`src/rtl/dtc_pkg.sv`:
```
`default_nettype none
// ============================================================================
//  Module   : dtc_pkg
//  Purpose  : Shared types and constants for the decision-tree classifier
//             family and its downstream voting stage.
//  Contents : DTC_OUT_W   - label vector width of the classifiers
//             DTC_IDX_W   - width of a label index (covers DTC_OUT_W labels)
//             dtc_label_t - one classifier label vector
//             dtc_vote_state_t - voting stage states (ACCUM, SCAN, HOLD)
//  Revision : 1.0 - initial release
// ============================================================================
package dtc_pkg;

    localparam int DTC_OUT_W = 18;
    localparam int DTC_IDX_W = 5;

    typedef logic [DTC_OUT_W-1:0] dtc_label_t;

    typedef enum logic [1:0] {
        ACCUM = 2'd0,
        SCAN  = 2'd1,
        HOLD  = 2'd2
    } dtc_vote_state_t;

endpackage : dtc_pkg
`default_nettype wire

```
`src/rtl/dtc_argmax_scan.sv`:
```
`default_nettype none
// ============================================================================
//  Module   : dtc_argmax_scan
//  Purpose  : Serial argmax over a vote-count array, one index per cycle.
//             A label replaces the running best only when its count is
//             strictly greater, so ties resolve to the lowest index and an
//             all-zero array yields index 0 / count 0.
//  Ports    : clk, rst_n  - clock, asynchronous active-low reset
//             start       - pulse: begin a scan on the next cycle
//             cnt_arr     - per-label vote counts (held stable while scanning)
//             done        - high during the last scan cycle
//             idx, cnt    - best index/count including the current index;
//                           final result when done is high
//  Revision : 1.0 - initial release
// ============================================================================
module dtc_argmax_scan
    import dtc_pkg::*;
#(
    parameter int OUT_W = DTC_OUT_W,
    parameter int CNT_W = 4
) (
    input  logic                 clk,
    input  logic                 rst_n,
    input  logic                 start,
    input  logic [CNT_W-1:0]     cnt_arr [OUT_W],
    output logic                 done,
    output logic [DTC_IDX_W-1:0] idx,
    output logic [CNT_W-1:0]     cnt
);

    localparam logic [DTC_IDX_W-1:0] c_last = DTC_IDX_W'(OUT_W - 1);

    logic                 r_busy;
    logic [DTC_IDX_W-1:0] r_j;
    logic [DTC_IDX_W-1:0] r_best_idx;
    logic [CNT_W-1:0]     r_best_cnt;

    logic [CNT_W-1:0]     w_cur;
    logic                 w_take;

    // The result including index r_j is exposed combinationally so the
    // caller can capture it on the same edge that ends the scan.
    always_comb begin
        w_cur  = cnt_arr[r_j];
        w_take = r_busy && (w_cur > r_best_cnt);
        idx    = w_take ? r_j   : r_best_idx;
        cnt    = w_take ? w_cur : r_best_cnt;
        done   = r_busy && (r_j == c_last);
    end

    always_ff @(posedge clk or negedge rst_n) begin
        if (!rst_n) begin
            r_busy     <= 1'b0;
            r_j        <= '0;
            r_best_idx <= '0;
            r_best_cnt <= '0;
        end else if (start) begin
            r_busy     <= 1'b1;
            r_j        <= '0;
            r_best_idx <= '0;
            r_best_cnt <= '0;
        end else if (r_busy) begin
            r_best_idx <= idx;
            r_best_cnt <= cnt;
            if (done) begin
                r_busy <= 1'b0;
            end else begin
                r_j <= r_j + 1'b1;
            end
        end
    end

endmodule : dtc_argmax_scan
`default_nettype wire

```
`src/rtl/dtc_vote_accum.sv`:
```
`default_nettype none
// ============================================================================
//  Module   : dtc_vote_accum
//  Purpose  : Temporal / ensemble voting stage for classifier label vectors.
//             Accumulates per-bit vote counts over a window of WIN samples
//             (or fewer on flush), then reports the per-bit majority vector
//             and the most-voted label with its count.
//  Ports    : clk, rst_n            - clock, asynchronous active-low reset
//             s_valid/s_ready/s_vec - label vector input stream
//             flush                 - close the current window early (ACCUM)
//             m_valid/m_ready       - result handshake
//             m_vec                 - majority vector, bit i = (2*cnt[i] > n)
//             m_top_idx, m_top_cnt  - most-voted label (lowest index on ties)
//             m_n                   - samples in the closed window
//  Revision : 1.0 - initial release
// ============================================================================
module dtc_vote_accum
    import dtc_pkg::*;
#(
    parameter int OUT_W = DTC_OUT_W,
    parameter int WIN   = 8,
    parameter int CNT_W = $clog2(WIN + 1)
) (
    input  logic                 clk,
    input  logic                 rst_n,
    input  logic                 s_valid,
    output logic                 s_ready,
    input  logic [OUT_W-1:0]     s_vec,
    input  logic                 flush,
    output logic                 m_valid,
    input  logic                 m_ready,
    output logic [OUT_W-1:0]     m_vec,
    output logic [DTC_IDX_W-1:0] m_top_idx,
    output logic [CNT_W-1:0]     m_top_cnt,
    output logic [CNT_W-1:0]     m_n
);

    localparam logic [CNT_W-1:0] c_win = CNT_W'(WIN);

    dtc_vote_state_t      r_state;
    logic [CNT_W-1:0]     r_cnt [OUT_W];
    logic [CNT_W-1:0]     r_n;

    logic                 r_m_valid;
    logic [OUT_W-1:0]     r_m_vec;
    logic [DTC_IDX_W-1:0] r_m_top_idx;
    logic [CNT_W-1:0]     r_m_top_cnt;
    logic [CNT_W-1:0]     r_m_n;

    logic                 w_accept;
    logic                 w_close;
    logic                 w_release;
    logic [CNT_W-1:0]     w_cnt_nxt [OUT_W];
    logic [CNT_W-1:0]     w_n_nxt;
    logic [OUT_W-1:0]     w_maj;

    logic                 w_scan_done;
    logic [DTC_IDX_W-1:0] w_scan_idx;
    logic [CNT_W-1:0]     w_scan_cnt;

    assign s_ready   = (r_state == ACCUM);
    assign w_accept  = s_ready && s_valid;
    assign w_release = (r_state == HOLD) && m_ready;

    // Counts after any accept in this cycle. The majority vector is taken
    // from these so a sample accepted together with flush is included.
    always_comb begin
        w_n_nxt = r_n + CNT_W'(w_accept);
        for (int i = 0; i < OUT_W; i++) begin
            w_cnt_nxt[i] = r_cnt[i] + CNT_W'(w_accept & s_vec[i]);
            w_maj[i]     = {w_cnt_nxt[i], 1'b0} > {1'b0, w_n_nxt};
        end
    end

    // A flush on an empty window with no accept is a no-op.
    assign w_close = s_ready &&
                     ((w_accept && (w_n_nxt == c_win)) ||
                      (flush && (w_n_nxt != '0)));

    always_ff @(posedge clk or negedge rst_n) begin
        if (!rst_n) begin
            r_n <= '0;
            for (int i = 0; i < OUT_W; i++) begin
                r_cnt[i] <= '0;
            end
        end else if (w_release) begin
            r_n <= '0;
            for (int i = 0; i < OUT_W; i++) begin
                r_cnt[i] <= '0;
            end
        end else if (w_accept) begin
            r_n   <= w_n_nxt;
            r_cnt <= w_cnt_nxt;
        end
    end

    // The scanner reads r_cnt, which stays frozen from window close until
    // the result is released.
    dtc_argmax_scan #(
        .OUT_W (OUT_W),
        .CNT_W (CNT_W)
    ) u_argmax (
        .clk     (clk),
        .rst_n   (rst_n),
        .start   (w_close),
        .cnt_arr (r_cnt),
        .done    (w_scan_done),
        .idx     (w_scan_idx),
        .cnt     (w_scan_cnt)
    );

    always_ff @(posedge clk or negedge rst_n) begin
        if (!rst_n) begin
            r_state     <= ACCUM;
            r_m_valid   <= 1'b0;
            r_m_vec     <= '0;
            r_m_top_idx <= '0;
            r_m_top_cnt <= '0;
            r_m_n       <= '0;
        end else begin
            case (r_state)
                ACCUM: begin
                    if (w_close) begin
                        r_state <= SCAN;
                        r_m_vec <= w_maj;
                        r_m_n   <= w_n_nxt;
                    end
                end
                SCAN: begin
                    if (w_scan_done) begin
                        r_state     <= HOLD;
                        r_m_valid   <= 1'b1;
                        r_m_top_idx <= w_scan_idx;
                        r_m_top_cnt <= w_scan_cnt;
                    end
                end
                HOLD: begin
                    if (m_ready) begin
                        r_state   <= ACCUM;
                        r_m_valid <= 1'b0;
                    end
                end
                default: begin
                    r_state   <= ACCUM;
                    r_m_valid <= 1'b0;
                end
            endcase
        end
    end

    assign m_valid   = r_m_valid;
    assign m_vec     = r_m_vec;
    assign m_top_idx = r_m_top_idx;
    assign m_top_cnt = r_m_top_cnt;
    assign m_n       = r_m_n;

endmodule : dtc_vote_accum
`default_nettype wire

```
`config.mk`:
```
export PLATFORM = asap7
export DESIGN_NAME = dtc_vote_accum
export DESIGN_NICKNAME = d
export VERILOG_FILES = /design/src/rtl/dtc_pkg.sv /design/src/rtl/dtc_argmax_scan.sv /design/src/rtl/dtc_vote_accum.sv
export SDC_FILE = /design/constraint.sdc
export NUM_CORES = 1
export LEC_CHECK = 0
export ABC_AREA = 1
export BUFFER_PORTS_ARGS = -buffer_cell BUFx2_ASAP7_75t_R
export CORE_MARGIN = 1.5
export CORE_UTILIZATION = 50
export CORNER = WC
export CTS_CLUSTER_SIZE = 28
export DETAILED_ROUTE_END_ITERATION = 8
export PLACE_DENSITY_LB_ADDON = 0.12
export SYNTH_ARGS = -nofsm -noshare
export SYNTH_HDL_FRONTEND = slang
export SYNTH_HIERARCHICAL = 1
export SYNTH_MINIMUM_KEEP_SIZE = 0
export SYNTH_SLANG_ARGS = --single-unit
```
`constraint.sdc`:
```
# times in ps, capacitances in fF
create_clock -name clk -period 640 [get_ports clk]
set_input_delay 128 -clock clk [delete_from_list [all_inputs] [get_ports clk]]
set_output_delay 128 -clock clk [all_outputs]
set_load 0.5 [all_outputs]
```
# ---- Yosys cells after proc, flatten, opt, wreduce, memory -nomap -nowiden
# Cells that the tools add are included.
dict set report classes {
  n_eq_ne 8
  order_cmp 20
  n_addsub 20
  reduce_logical 17
  mux 26
  n_bitwise 20
}
# cell count
set ops {}
lappend ops {{$mux W72} 2}
lappend ops {{$gt A5 B4 Y1} 18}
lappend ops {{$add A4 B1 Y4} 19}
lappend ops {{$mux W5} 6}
lappend ops {{$mux W4} 7}
lappend ops {{$bmux W4 S5} 1}
lappend ops {{$and A1 B1 Y1} 18}
lappend ops {{$logic_and A1 B1 Y1} 7}
lappend ops {{$ge A6 B6 Y1 const B} 1}
lappend ops {{$mux W2} 3}
lappend ops {{$ne A2 B1 Y1 const B} 3}
lappend ops {{$not A5 Y6} 1}
lappend ops {{$pmux W2 S3} 1}
lappend ops {{$reduce_and A2 Y1} 3}
lappend ops {{$reduce_and A3 Y1} 2}
lappend ops {{$add A5 B1 Y5 const B} 1}
lappend ops {{$eq A5 B5 Y1 const B} 1}
lappend ops {{$mux W1} 5}
lappend ops {{$eq A4 B4 Y1 const B} 1}
lappend ops {{$gt A4 B4 Y1} 1}
lappend ops {{$reduce_bool A2 Y1} 2}
lappend ops {{$reduce_bool A4 Y1} 1}
lappend ops {{$pmux W1 S3} 1}
lappend ops {{$eq A2 B1 Y1 const B} 1}
lappend ops {{other kinds (5)} 5}
dict set report word_totals {
  word_cells 140
  register_bits 125
}

# ---- Logic depth before layout (Yosys ltp)
# Gate-level depths: netlist of run 1.
dict set report depth {
  depth_word 9
  mapped_depth 16
  mapped_depth_nobuf 14
}

# ---- Hierarchy
# Netlist of run 1, hierarchy kept.
# module seq_area_each_um2 n_inst area_each_um2 cells_per_inst
set modules_own_cells {}
lappend modules_own_cells {dtc_vote_accum 41.699 1 102.818 718}
lappend modules_own_cells {dtc_argmax_scan 5.686 1 38.754 347}

# ---- Worst setup path before layout of run 1
# Ideal clock, no wire load.
dict set report synth_path {
  path_kind {register to register}
  start {reg r_state[0]}
  end {reg u_argmax.r_j[2]}
  period_less_slack_ps 618.5
  path_stages_with_launch 12
  t_arrival_ps 607.4
  setup_slack_ps 21.5
  required_ps 628.8
  setup_time_ps 11.2
  cell_sequence {DFFASRHQNx1 -> NAND3x2 -> NOR3x1 -> XOR2x2 -> NAND2x1 -> OAI21x1 -> INVx1 -> INVx1 -> NAND2x1 -> AO21x1 -> OA211x2 -> BUFx2}
}
dict set report synth_between {
  elab_chain_cells 9
  elab_cells_between_ends 13
  cone_classes {1 x add/sub; 2 x eq/ne; 1 x mux; 9 x reduce/logical}
}
# element line_no
set synth_rtl {}
lappend synth_rtl {{from (decl)} dtc_vote_accum.sv:40} ;# dtc_vote_state_t r_state;
lappend synth_rtl {{from (signal assigned)} dtc_vote_accum.sv:114} ;# r_state <= ACCUM;
lappend synth_rtl {{from (signal assigned)} dtc_vote_accum.sv:124} ;# r_state <= SCAN;
lappend synth_rtl {{from (signal assigned)} dtc_vote_accum.sv:131} ;# r_state <= HOLD;
lappend synth_rtl {{$logic_not A2 Y1 *} dtc_vote_accum.sv:61} ;# assign s_ready = (r_state == ACCUM);
lappend synth_rtl {{$logic_and A1 B1 Y1} dtc_vote_accum.sv:62} ;# assign w_accept = s_ready && s_valid;
lappend synth_rtl {{$add A4 B1 Y4} dtc_vote_accum.sv:68} ;# w_n_nxt = r_n + CNT_W'(w_accept);
lappend synth_rtl {{$eq A4 B4 Y1 / $reduce_bool A4 Y1 (equally long branches)} {dtc_vote_accum.sv:77, dtc_vote_accum.sv:78}}
lappend synth_rtl {{$logic_and A1 B1 Y1, on equally long branches} {dtc_vote_accum.sv:77, dtc_vote_accum.sv:78}}
lappend synth_rtl {{$logic_or A1 B1 Y1} dtc_vote_accum.sv:77} ;# ((w_accept && (w_n_nxt == c_win)) ||
lappend synth_rtl {{$logic_and A1 B1 Y1 *} dtc_vote_accum.sv:76} ;# assign w_close = s_ready &&
lappend synth_rtl {{net w_close} dtc_vote_accum.sv:51} ;# logic w_close;
lappend synth_rtl {{$ne A2 B1 Y1 (no source line) / $reduce_bool A2 Y1 (equally long branches)} -}
lappend synth_rtl {{$reduce_and A2 Y1 (no source line)} -}
lappend synth_rtl {{to (signal assigned)} dtc_argmax_scan.sv:68} ;# r_j <= r_j + 1'b1;
lappend synth_rtl {{to (decl)} dtc_argmax_scan.sv:34} ;# logic [DTC_IDX_W-1:0] r_j;
# Mark *: on every way through the listed nets, which the timed path passes. The rest lies on a longest branch.
# A chain may end at the register's enable or synchronous reset.

# ---- Worst setup path in the final report of run 1
dict set report layout_path {
  start {reg u_argmax.r_j[0]}
  end {reg r_m_top_cnt[1] (netlist: m_top_cnt[1])}
}
dict set report layout_between {
  elab_chain_cells 7
  elab_cells_between_ends 10
  cone_classes {1 x order compare; 1 x eq/ne; 4 x mux; 1 x bitwise; 3 x reduce/logical}
}
# element line_no
set layout_rtl {}
lappend layout_rtl {{$not A5 Y6 (implied by the code) *} dtc_argmax_scan.sv:44} ;# w_cur = cnt_arr[r_j];
lappend layout_rtl {{$bmux W4 S5 *} dtc_argmax_scan.sv:44}
lappend layout_rtl {{$mux W4 (implied by the code) * (2 in series)} dtc_argmax_scan.sv:44}
lappend layout_rtl {{$gt A4 B4 Y1} dtc_argmax_scan.sv:45} ;# w_take = r_busy && (w_cur > r_best_cnt);
lappend layout_rtl {{$logic_and A1 B1 Y1} dtc_argmax_scan.sv:45}
lappend layout_rtl {{$mux W4 *} dtc_argmax_scan.sv:47} ;# cnt = w_take ? w_cur : r_best_cnt;
lappend layout_rtl {{net w_scan_cnt[1]} dtc_vote_accum.sv:59} ;# logic [CNT_W-1:0] w_scan_cnt;
lappend layout_rtl {{to (signal assigned)} dtc_vote_accum.sv:134} ;# r_m_top_cnt <= w_scan_cnt;
lappend layout_rtl {{to (decl)} dtc_vote_accum.sv:47} ;# logic [CNT_W-1:0] r_m_top_cnt;
# Mark *: on every way through the listed nets, which the timed path passes. The rest lies on a longest branch. The select of a mux whose other input is x is not followed.

==> results_dict.tcl, run 1 <==
set metrics [dict create \
    grt_pass1_wl_um 4578 \
    pwr-share-comb 0.640 \
    antenna_cells 0 \
    overflow 0 \
    ys_async_sr_fraction 1.000 \
    gp_congestion 0.5730 \
    tightest_slew_ps 248.3 \
    cts.sinks 125 \
    grt_max_degree 70 \
    synth_common_cells "INVx1, NOR2x1, DFFASRHQNx1" \
    p_leak_nw 1382 \
    wl_per_cell_um 2.096 \
    power_frac_clock 0.120 \
    cts_hold_buf 0 \
    yosysSeqAreaShare 0.3347 \
    critPathBufInv 3 \
    cp_max_fo 22 \
    io_buffers 55 \
    critical_path.slowest_cell "DFFASRHQNx1" \
    fin_tns_setup_ps 0 \
    numCtsBuffers 17 \
    powerDensity_nw_per_um2 9768 \
    clock_tree.root_cell "BUFx4" \
    worstHoldPathType "in -> async" \
    placedInstanceArea_um2 152.5 \
    fin_skew_ps 8.945 \
    finalHoldViolations 0 \
    post-place-ws_ps 7.300 \
    worstSetupStartpointType "flop" \
    pwr-share-seq 0.240 \
    rsz0062_at_grt "false" \
    ant_nets 0 \
    fmax_ghz 1.613 \
    die_y_um 19.83 \
    synth.distinct_cells 35 \
    track_usage 0.09274 \
    syn_to_final_growth_pct 11.54 \
    cts.path.max_buffers 2 \
    slew-limit-headroom 0.2240 \
    cp_data_arrival_time_ps 732 \
    synth_top_area_cell "DFFASRHQNx1" \
    floorplan.die_area_um2 393.1 \
    drive_gt1_frac 0.2235 \
    vias 9206 \
    core_area_um2 276.6 \
    ios 56 \
    finalCriticalPeriod_ps 619.9 \
    dr.pass1.iters 3 \
    power_switching_mw 0.7408 \
    ys_warn_count 33 \
    path_clk_slew_ps 24 \
    dieWidth_um 19.83 \
    placed_cells 1349 \
    p_total_mw 1.543 \
    layout_setup_ws_ps 20.14 \
    routed_wl_um 2901 \
    rrSetupSlack_ps 20 \
    cp.required_ps 752 \
    path_class "reg -> reg" \
    synthMostInstantiatedCell "INVx1" \
    start_util 0.5118 \
    drt_drc_violations_left 0 \
    setup_viol 0 \
    synthDominantCellAreaShare 0.3347 \
    fin_cells 1384 \
    dp_hpwl_um 2076 \
    r2r-start "u_argmax/r_j[0]" \
    internal_power_mw 0.8004 \
    status "completed" \
    ys_dominant_reg_cell "DFFASRHQNx1" \
    synth_seq_cells 125 \
    fin_hold_ws_ps 41.59 \
    slowest_delay_ps 140 \
    max_cap_viol_count 0 \
    crit_family "simple AND/OR/NAND/NOR gates" \
    syn_avg_cell_area_um2 0.1329 \
    routed_via_density 6.652 \
    drv_slew 0 \
    ir_drop_mv 3.157 \
    crit_path_end_kind "flop" \
    cts_tree "built" \
    ff2ff_path_depth 13 \
    synth.area.top_cells "DFFASRHQNx1, XOR2x2, AOI21x1" \
    final_area_um2 157.9 \
    switching_share 0.4802 \
    layout.nets 1272 \
    htree_levels 4 \
    reg2reg_to "m_top_cnt[1]" \
    netlist_area_um2 141.6 \
    crit_chain "BUFx10 -> OR2x2 -> NAND3x1 -> AOI21x1 -> NOR2x1 -> AOI21x1 -> NOR2x1 -> AO21x1 -> BUFx3 -> INVx5 -> NAND3x1 -> NAND2x1 -> AO21x1" \
    syn_inst 1065 \
    critPathLaunch "u_argmax/r_j[0]" \
    grt_pass1_vias 8541 \
    num_rows 61 \
    drt_iter0_drc 174 \
    postLayoutCoreUtil 0.5709 \
    clk_latency_ps 126 \
    post-route-period-util 0.9685 \
]
## layer usage
metal / part of all wire / wire length (um) / global-route usage
M2: 0.42 / 1230 / 0.2301
M3: 0.49 / 1410 / 0.1853
M4: 0.071 / 205 / 0.01916
M5: 0.018 / 53 / 0.01786
M6: 0 / 0 / 0
M7: 0 / 0 / 0
## registers in the layout, indices dropped and copies added, names as in the netlist, 4 cells and up
name,cells
u_argmax/r_best_cnt,4
r_n,4
m_vec,18
m_top_idx,5
r_cnt,72
u_argmax/r_best_idx,5
u_argmax/r_j,5
m_n,4
m_top_cnt,4
## logic make-up (layout without fill, tap and decap cells)
logic type / Yosys count / after routing / synth area share
and+or+nand+nor: 405 / 405 / 0.3022
buffers and inverters: 244 / 318 / 0.09887
other: 2 / 125 / 0.0006179
xor gates and xnor gates: 77 / 77 / 0.08723
DFF: 125 / 125 / 0.3347
AOI/OAI and AO/OA: 212 / 212 / 0.1764
## cell type report
class                           count  area (um2)
Fill cell                        1492       118.7
Tap cell                          122       3.558
Inverter                          195       8.850
Clock inverter                     12       1.079
Timing Repair inverter              1     0.07290
Tie cell                          125       5.468
Multi-Input combinational cell    694       80.10
Sequential cell                   125       47.39
Timing Repair Buffer               90       7.611
Clock buffer                       20       3.791
## power by group through the flow
stage                     sequential, mW  clock [mW]  combinational (mW)
after global routing               0.376       0.194                1.04
after detailed placement           0.374           0               0.977
after CTS                          0.370       0.187               0.981
after floorplan                    0.366           0               0.871
final                              0.371       0.185               0.987
after global placement             0.373           0               0.975
## how the worst max path moves through the flow
stage	to	cells past startpoint
floorplan	u_argmax/r_j[2]	11
global placement	m_vec[5]	9
detailed placement	m_top_cnt[1]	12
CTS	m_top_cnt[1]	12
global route	m_top_idx[3]	13
finish	m_top_cnt[1]	13
## cells in the final DEF, fill, tap and decap left out, types with 8 or more instances in the layout
cell,count
INVx1,183
NOR2x1,129
DFFASRHQNx1,125
TIEHIx1,125
NAND2x1,109
AOI21x1,101
XOR2x2,77
BUFx2,70
OAI21x1,63
NAND3x1,51
AND2x2,46
NOR3x1,39
AO21x1,20
BUFx10,17
OAI22x1,15
AND3x1,10
OR2x2,9
INVx2,8
NAND2x2,8
## what timing repair did
| item | in CTS | in global routing |
|---|---|---|
| setup buffers | 0 | 2 |
| setup endpoints to repair | 0 | 10 |
| gates resized for setup | 0 | 11 |
No activity file was read; power rests on OpenSTA's default activity.
==> run 2, diff against run 1 <==
--- a/config.mk
+++ b/config.mk
@@ -5,14 +5,14 @@
 export SDC_FILE = /design/constraint.sdc
 export NUM_CORES = 1
 export LEC_CHECK = 0
-export ABC_AREA = 1
+export ABC_AREA = 0
 export BUFFER_PORTS_ARGS = -buffer_cell BUFx2_ASAP7_75t_R
-export CORE_MARGIN = 1.5
 export CORE_UTILIZATION = 50
 export CORNER = WC
 export CTS_CLUSTER_SIZE = 28
 export DETAILED_ROUTE_END_ITERATION = 8
 export PLACE_DENSITY_LB_ADDON = 0.12
+export RECOVER_POWER = 50
 export SYNTH_ARGS = -nofsm -noshare
 export SYNTH_HDL_FRONTEND = slang
 export SYNTH_HIERARCHICAL = 1
==> run 2 against run 1 <==
Compared with the run above: the flow now finishes with violations (max-slew violations); critical endpoint is now m_top_idx[2]; non-clock buffer count rose by 17; die area is 12% lower; maximum frequency fell by 0.29%; synthesized area shrank 2.5%; sequential power about the same; worst setup slack got worse by 1.8 ps; critical path depth down 4; clock-buffer cell count grew 5; clock skew about the same; global-route usage rose by 2.1 points.
==> results_dict.tcl, run 2 <==
set metrics [dict create \
    p_leak_nw 1520 \
    ff2ff_path_depth 9 \
    floorplan.die_area_um2 346.6 \
    power_switching_mw 0.5563 \
    fin_skew_ps 8.949 \
    layout_setup_ws_ps 18.33 \
    drt_iter0_drc 287 \
    cp.required_ps 730 \
    dieWidth_um 18.62 \
    drt_drc_violations_left 0 \
    switching_share 0.4157 \
    grt_max_degree 57 \
    pwr-share-comb 0.574 \
    syn_to_final_growth_pct 11.02 \
    reg2reg_to "m_top_idx[2]" \
    rrSetupSlack_ps 18 \
    max_cap_viol_count 0 \
    fmax_ghz 1.609 \
    synthMostInstantiatedCell "INVx1" \
    syn_inst 1064 \
    synth_common_cells "INVx1, DFFASRHQNx1, AO21x1" \
    num_rows 61 \
    dr.pass1.iters 4 \
    netlist_area_um2 138.1 \
    fin_hold_ws_ps 48.45 \
    slew-limit-headroom -0.2760 \
    drive_gt1_frac 0.3001 \
    synth.distinct_cells 44 \
    htree_levels 4 \
    numCtsBuffers 17 \
    hp-start "m_ready" \
    cp_max_fo 10 \
    worstHoldPathType "in -> reg" \
    vias 10670 \
    io_buffers 55 \
    cp_data_arrival_time_ps 712 \
    synth.area.top_cells "DFFASRHQNx1, AO21x1, INVx1" \
    cts_tree "built" \
    worstSetupStartpointType "flop" \
    fillers 1543 \
    routed_wl_um 3242 \
    final_area_um2 153.3 \
    largest_register "r_cnt" \
    power_frac_clock 0.148 \
    synthDominantCellAreaShare 0.3432 \
    ys_async_sr_fraction 1.000 \
    internal_power_mw 0.7803 \
    antenna_cells 0 \
    track_usage 0.1137 \
    die_y_um 18.62 \
    pwr-share-seq 0.278 \
    final_common_cell "INVx1" \
    overflow 0 \
    finalHoldViolations 0 \
    synth_top_area_cell "DFFASRHQNx1" \
    drv_slew 57 \
    tightest_slew_ps 408.3 \
    violations "max-slew violations" \
    crit_path_end_kind "flop" \
    cts.path.max_buffers 2 \
    grt_pass1_vias 9288 \
    start_util 0.5057 \
    post-place-ws_ps -11.97 \
    syn_avg_cell_area_um2 0.1298 \
    wl_per_cell_um 2.375 \
    cts_setup_buffers 0 \
    yosysSeqAreaShare 0.3432 \
    ios 56 \
    largest_register_ffs 72 \
    r2r-start "u_argmax/r_j[2]" \
    clk_latency_ps 125 \
    path_class "reg -> reg" \
    routed_via_density 7.815 \
    hold_depth 3 \
    clock_tree.root_cell "BUFx4" \
    gp_congestion 0.5902 \
    layout_common_cells "INVx1, AO21x1, DFFASRHQNx1, TIEHIx1, BUFx2" \
    post-route-period-util 0.9714 \
    powerDensity_nw_per_um2 8729 \
    synth_seq_cells 125 \
    grt_pass1_wl_um 4961 \
    placedInstanceArea_um2 148.1 \
    ys_warn_count 33 \
    cts.sinks 125 \
    core_area_um2 273.0 \
    finalCriticalPeriod_ps 621.7 \
    whs_endpoint "m_valid" \
    status "complete, but fails checks" \
    setup_viol 0 \
    ir_drop_mv 4.817 \
    layout.nets 1253 \
    rsz0062_at_grt "false" \
    ant_nets 0 \
    dp_hpwl_um 2324 \
    path_clk_slew_ps 24 \
    ys_dominant_reg_cell "DFFASRHQNx1" \
]
[run 2: cell count changes after synthesis, moves of 27 or more]
cell / previous run / this run
AOI21x1: 101 / 16
OAI21x1: 63 / 30
NAND3x1: 51 / 2
NOR2x1: 129 / 39
XOR2x2: 77 / 1
OA21x2: 0 / 56
INVx1: 184 / 154
NOR3x1: 39 / 0
OR3x1: 1 / 28
AO21x1: 20 / 124
OA211x2: 3 / 43
NAND2x1: 109 / 64
BUFx2: 26 / 58
[run 2: cell families (layout without fill, tap and decap cells)]
family / Yosys count / count (layout) / synth area share
XOR/XNOR: 28 / 28 / 0.03284
adder cells (fa/ha/maj): 6 / 6 / 0.005702
AO/OA/AOI/OAI: 388 / 389 / 0.3323
buffers and inverters: 242 / 297 / 0.1041
AND/OR/NAND/NOR: 273 / 273 / 0.1813
flip-flops: 125 / 125 / 0.3432
other: 2 / 125 / 0.0006335
[run 2: critical path, stage by stage (launching register included)]
cell         delay [ps]
DFFASRHQNx1         141
BUFx2                64
AND2x2               39
OA211x2              53
OR4x1                72
AND3x1               37
OA31x2               54
AO21x2               67
AOI22x1              28
AO21x1               30
[run 2: stage by stage]
step	total power, mW	cells	utilization	setup TNS (ps)
after floorplan	1.046	1187	-	0
after global placement	1.132	1332	0.5423	-12.07
after detailed placement	1.135	1332	0.5423	-41.85
after CTS	1.336	1364	0.5618	0
after global routing	1.392	1365	0.5615	0
final	1.338	1365	0.5615	0
[run 2: timing repair]
item / CTS / global route
endpoints found under the hold margin: 0 / 0
hold buffers: 0 / 0
pin swaps: 0 / 1
gates cloned: 0 / 1
setup endpoints to repair: 6 / 9
gates resized for setup: 1 / 1
[run 2: cell type report]
class,instances,area [um2],area share
clock buffers,25,4.680,0.03053
clock inverters,7,0.5832,0.003804
inverters,158,7.013,0.04574
multi-input cells,696,76.38,0.4982
flip-flops and latches,125,47.39,0.3091
well taps,122,3.558,0.02320
tie cells,125,5.468,0.03566
repair buffers,107,8.238,0.05373
[run 2: power groups by stage]
stage	Clock, mW	Combinational, mW	Sequential, mW
after CTS	0.200	0.764	0.372
final	0.198	0.768	0.373
after global placement	0	0.758	0.374
after global routing	0.206	0.807	0.379
after floorplan	0	0.685	0.361
after detailed placement	0	0.761	0.374
[run 2: layer usage]
metal	wire [um]	GRT usage
M3	1585	0.2279
M6	0	0
M5	49	0.02027
M4	362	0.02299
M7	0	0
M2	1245	0.2862
[run 2: how the worst max path moves through the flow]
stage,startpoint,end,slack [ps],cells past startpoint
after global routing,u_argmax/r_j[0],m_top_idx[2],4,9
after CTS,u_argmax/r_j[2],m_top_idx[2],8,9
after floorplan,u_argmax/r_j[0],m_top_cnt[1],54,11
after detailed placement,s_valid,u_argmax/r_best_cnt[0],-12,8
after global placement,s_valid,u_argmax/r_best_cnt[0],-5,8
final,u_argmax/r_j[2],m_top_idx[2],18,9
==> run 3, diff against run 2 <==
--- a/config.mk
+++ b/config.mk
@@ -13,6 +13,7 @@
 export DETAILED_ROUTE_END_ITERATION = 8
 export PLACE_DENSITY_LB_ADDON = 0.12
 export RECOVER_POWER = 50
+export SETUP_SLACK_MARGIN = 40.0
 export SYNTH_ARGS = -nofsm -noshare
 export SYNTH_HDL_FRONTEND = slang
 export SYNTH_HIERARCHICAL = 1
==> run 3 against run 2 <==
Compared with the run above: the flow still finishes with violations (max-slew violations); clock skew is essentially flat; critical path depth grew 2; total power grew 1.5%; via count is essentially flat; highest routed layer unchanged; largest cell class unchanged.
==> results_dict.tcl, run 3 (same netlist as run 2, synthesis figures left out) <==
set metrics [dict create \
    fin_tns_setup_ps 0 \
    clk_latency_ps 125 \
    cts.sinks 125 \
    hold_depth 3 \
    syn_to_final_growth_pct 12.13 \
    clock_tree.root_cell "BUFx4" \
    finalCriticalPeriod_ps 589.6 \
    post-route-period-util 0.9213 \
    cp.required_ps 731 \
    vias 10680 \
    ios 56 \
    tightest_slew_ps 407.5 \
    io_buffers 55 \
    status "complete, but fails checks" \
    setup_viol 0 \
    routed_via_density 7.755 \
    crit_top_cell "AO211x2" \
    p_leak_nw 1550 \
    cp_max_fo 15 \
    finalHoldViolations 0 \
    rsz0062_at_grt "true" \
    antenna_cells 0 \
    layout_common_cells "INVx1, AO21x1, DFFASRHQNx1, TIEHIx1, BUFx2" \
    cts_hold_buf 0 \
    crit_path_end_kind "flop" \
    crit_chain "BUFx6f -> BUFx6f -> AND2x2 -> AO211x2 -> OA211x2 -> OAI21x1 -> AND4x1 -> AO211x2 -> AO211x2 -> OA21x2 -> AO21x1" \
    powerDensity_nw_per_um2 8770 \
    wl_m3_um 1589 \
    fin_skew_ps 8.949 \
    critPathBufInv 2 \
    slew-limit-headroom -0.2733 \
    slowest_delay_ps 100 \
    drive_gt1_frac 0.3084 \
    largest_register "r_cnt" \
    critical_path.slowest_cell "DFFASRHQNx1" \
    htree_levels 4 \
    worstSetupStartpointType "flop" \
    routed_wl_um 3267 \
    path_clk_slew_ps 24 \
    die_y_um 18.62 \
    gp_congestion 0.5902 \
    track_usage 0.1152 \
    core_area_um2 273.0 \
    drt_drc_violations_left 0 \
    grt_pass1_vias 9357 \
    final_area_um2 154.8 \
    drv_slew 57 \
    numCtsBuffers 17 \
    floorplan.die_area_um2 346.6 \
    wl_per_cell_um 2.373 \
    rrSetupSlack_ps 50 \
    dp_hpwl_um 2324 \
    worstHoldPathType "in -> reg" \
    cp_data_arrival_time_ps 681 \
    dr.pass1.iters 4 \
    final_common_cell "INVx1" \
    violations "max-slew violations" \
    ir_drop_mv 4.893 \
    ff2ff_path_depth 11 \
    m2Wirelength_um 1262 \
    start_util 0.5057 \
    cp.depth 11 \
    placedInstanceArea_um2 148.1 \
    path_class "reg -> reg" \
    postLayoutCoreUtil 0.5671 \
    fmax_ghz 1.696 \
    max_cap_viol_count 0 \
    dieWidth_um 18.62 \
    num_rows 61 \
    grt_max_degree 57 \
    grt_pass1_wl_um 5019 \
    largest_register_ffs 72 \
    layout.nets 1265 \
    ant_nets 0 \
    cts_tree "built" \
    drt_iter0_drc 267 \
    overflow 0 \
    cts.path.max_buffers 2 \
    wl_m4_um 363 \
    crit_family "compound AO/OA/AOI/OAI gates" \
]
[run 3: power breakdown]
part | internal (mW) | switching (mW)
Combinational | 0.388 | 0.400
Clock | 0.121 | 0.0768
Sequential | 0.285 | 0.0862
Total | 0.794 | 0.563
[run 3: per-layer routing]
layer,global-route usage,part of all wire,vias to the layer above
M1,-,-,3934
M2,0.2905,0.39,5991
M3,0.2307,0.49,701
M4,0.02299,0.11,52
M5,0.02027,0.015,0
M6,0,0,0
M7,0,0,-
[run 3: cell type report]
| cell class | count | area, um2 |
|---|---|---|
| tie cells | 125 | 5.468 |
| clock inverters | 7 | 0.5832 |
| repair inverters | 1 | 0.05832 |
| flip-flops and latches | 125 | 47.39 |
| fillers | 1541 | 118.2 |
| repair buffers | 118 | 9.535 |
| inverters | 158 | 7.057 |
| multi-input cells | 696 | 76.52 |
| clock buffers | 25 | 4.680 |
| well taps | 122 | 3.558 |
[run 3: worst min-delay path: stages]
cell and delay [ps]:
BUFx2 24, OAI21x1 14, AO21x1 31
[run 3: path summary, 6_finish.rpt]
check | startpoint | end
max reg2reg | u_argmax/r_j[1] | m_top_cnt[0]
max | u_argmax/r_j[1] | m_top_cnt[0]
min reg2reg | r_cnt[55] | r_cnt[55]
min in group asynchronous | rst_n | m_top_idx[1]
max in group asynchronous | rst_n | r_cnt[35]
min | m_ready | m_valid
[run 3: per-stage QoR]
stage	power (mW)	hold slack (ps)	instances	setup WS, ps
global placement	1.132	82.19	1332	-5.170
finish	1.358	48.44	1377	50.38
detailed placement	1.135	81.97	1332	-11.97
global route	1.412	42.38	1377	35.17
CTS	1.351	32.53	1371	35.61
floorplan	1.046	79.79	1187	54.49
[run 3: what timing repair did]
item	4_1_cts	5_1_grt
pin swaps	2	4
setup endpoints to repair	18	22
setup buffers	4	6
endpoints found under the hold margin	0	0
gates resized for setup	10	8
cloned	3	0
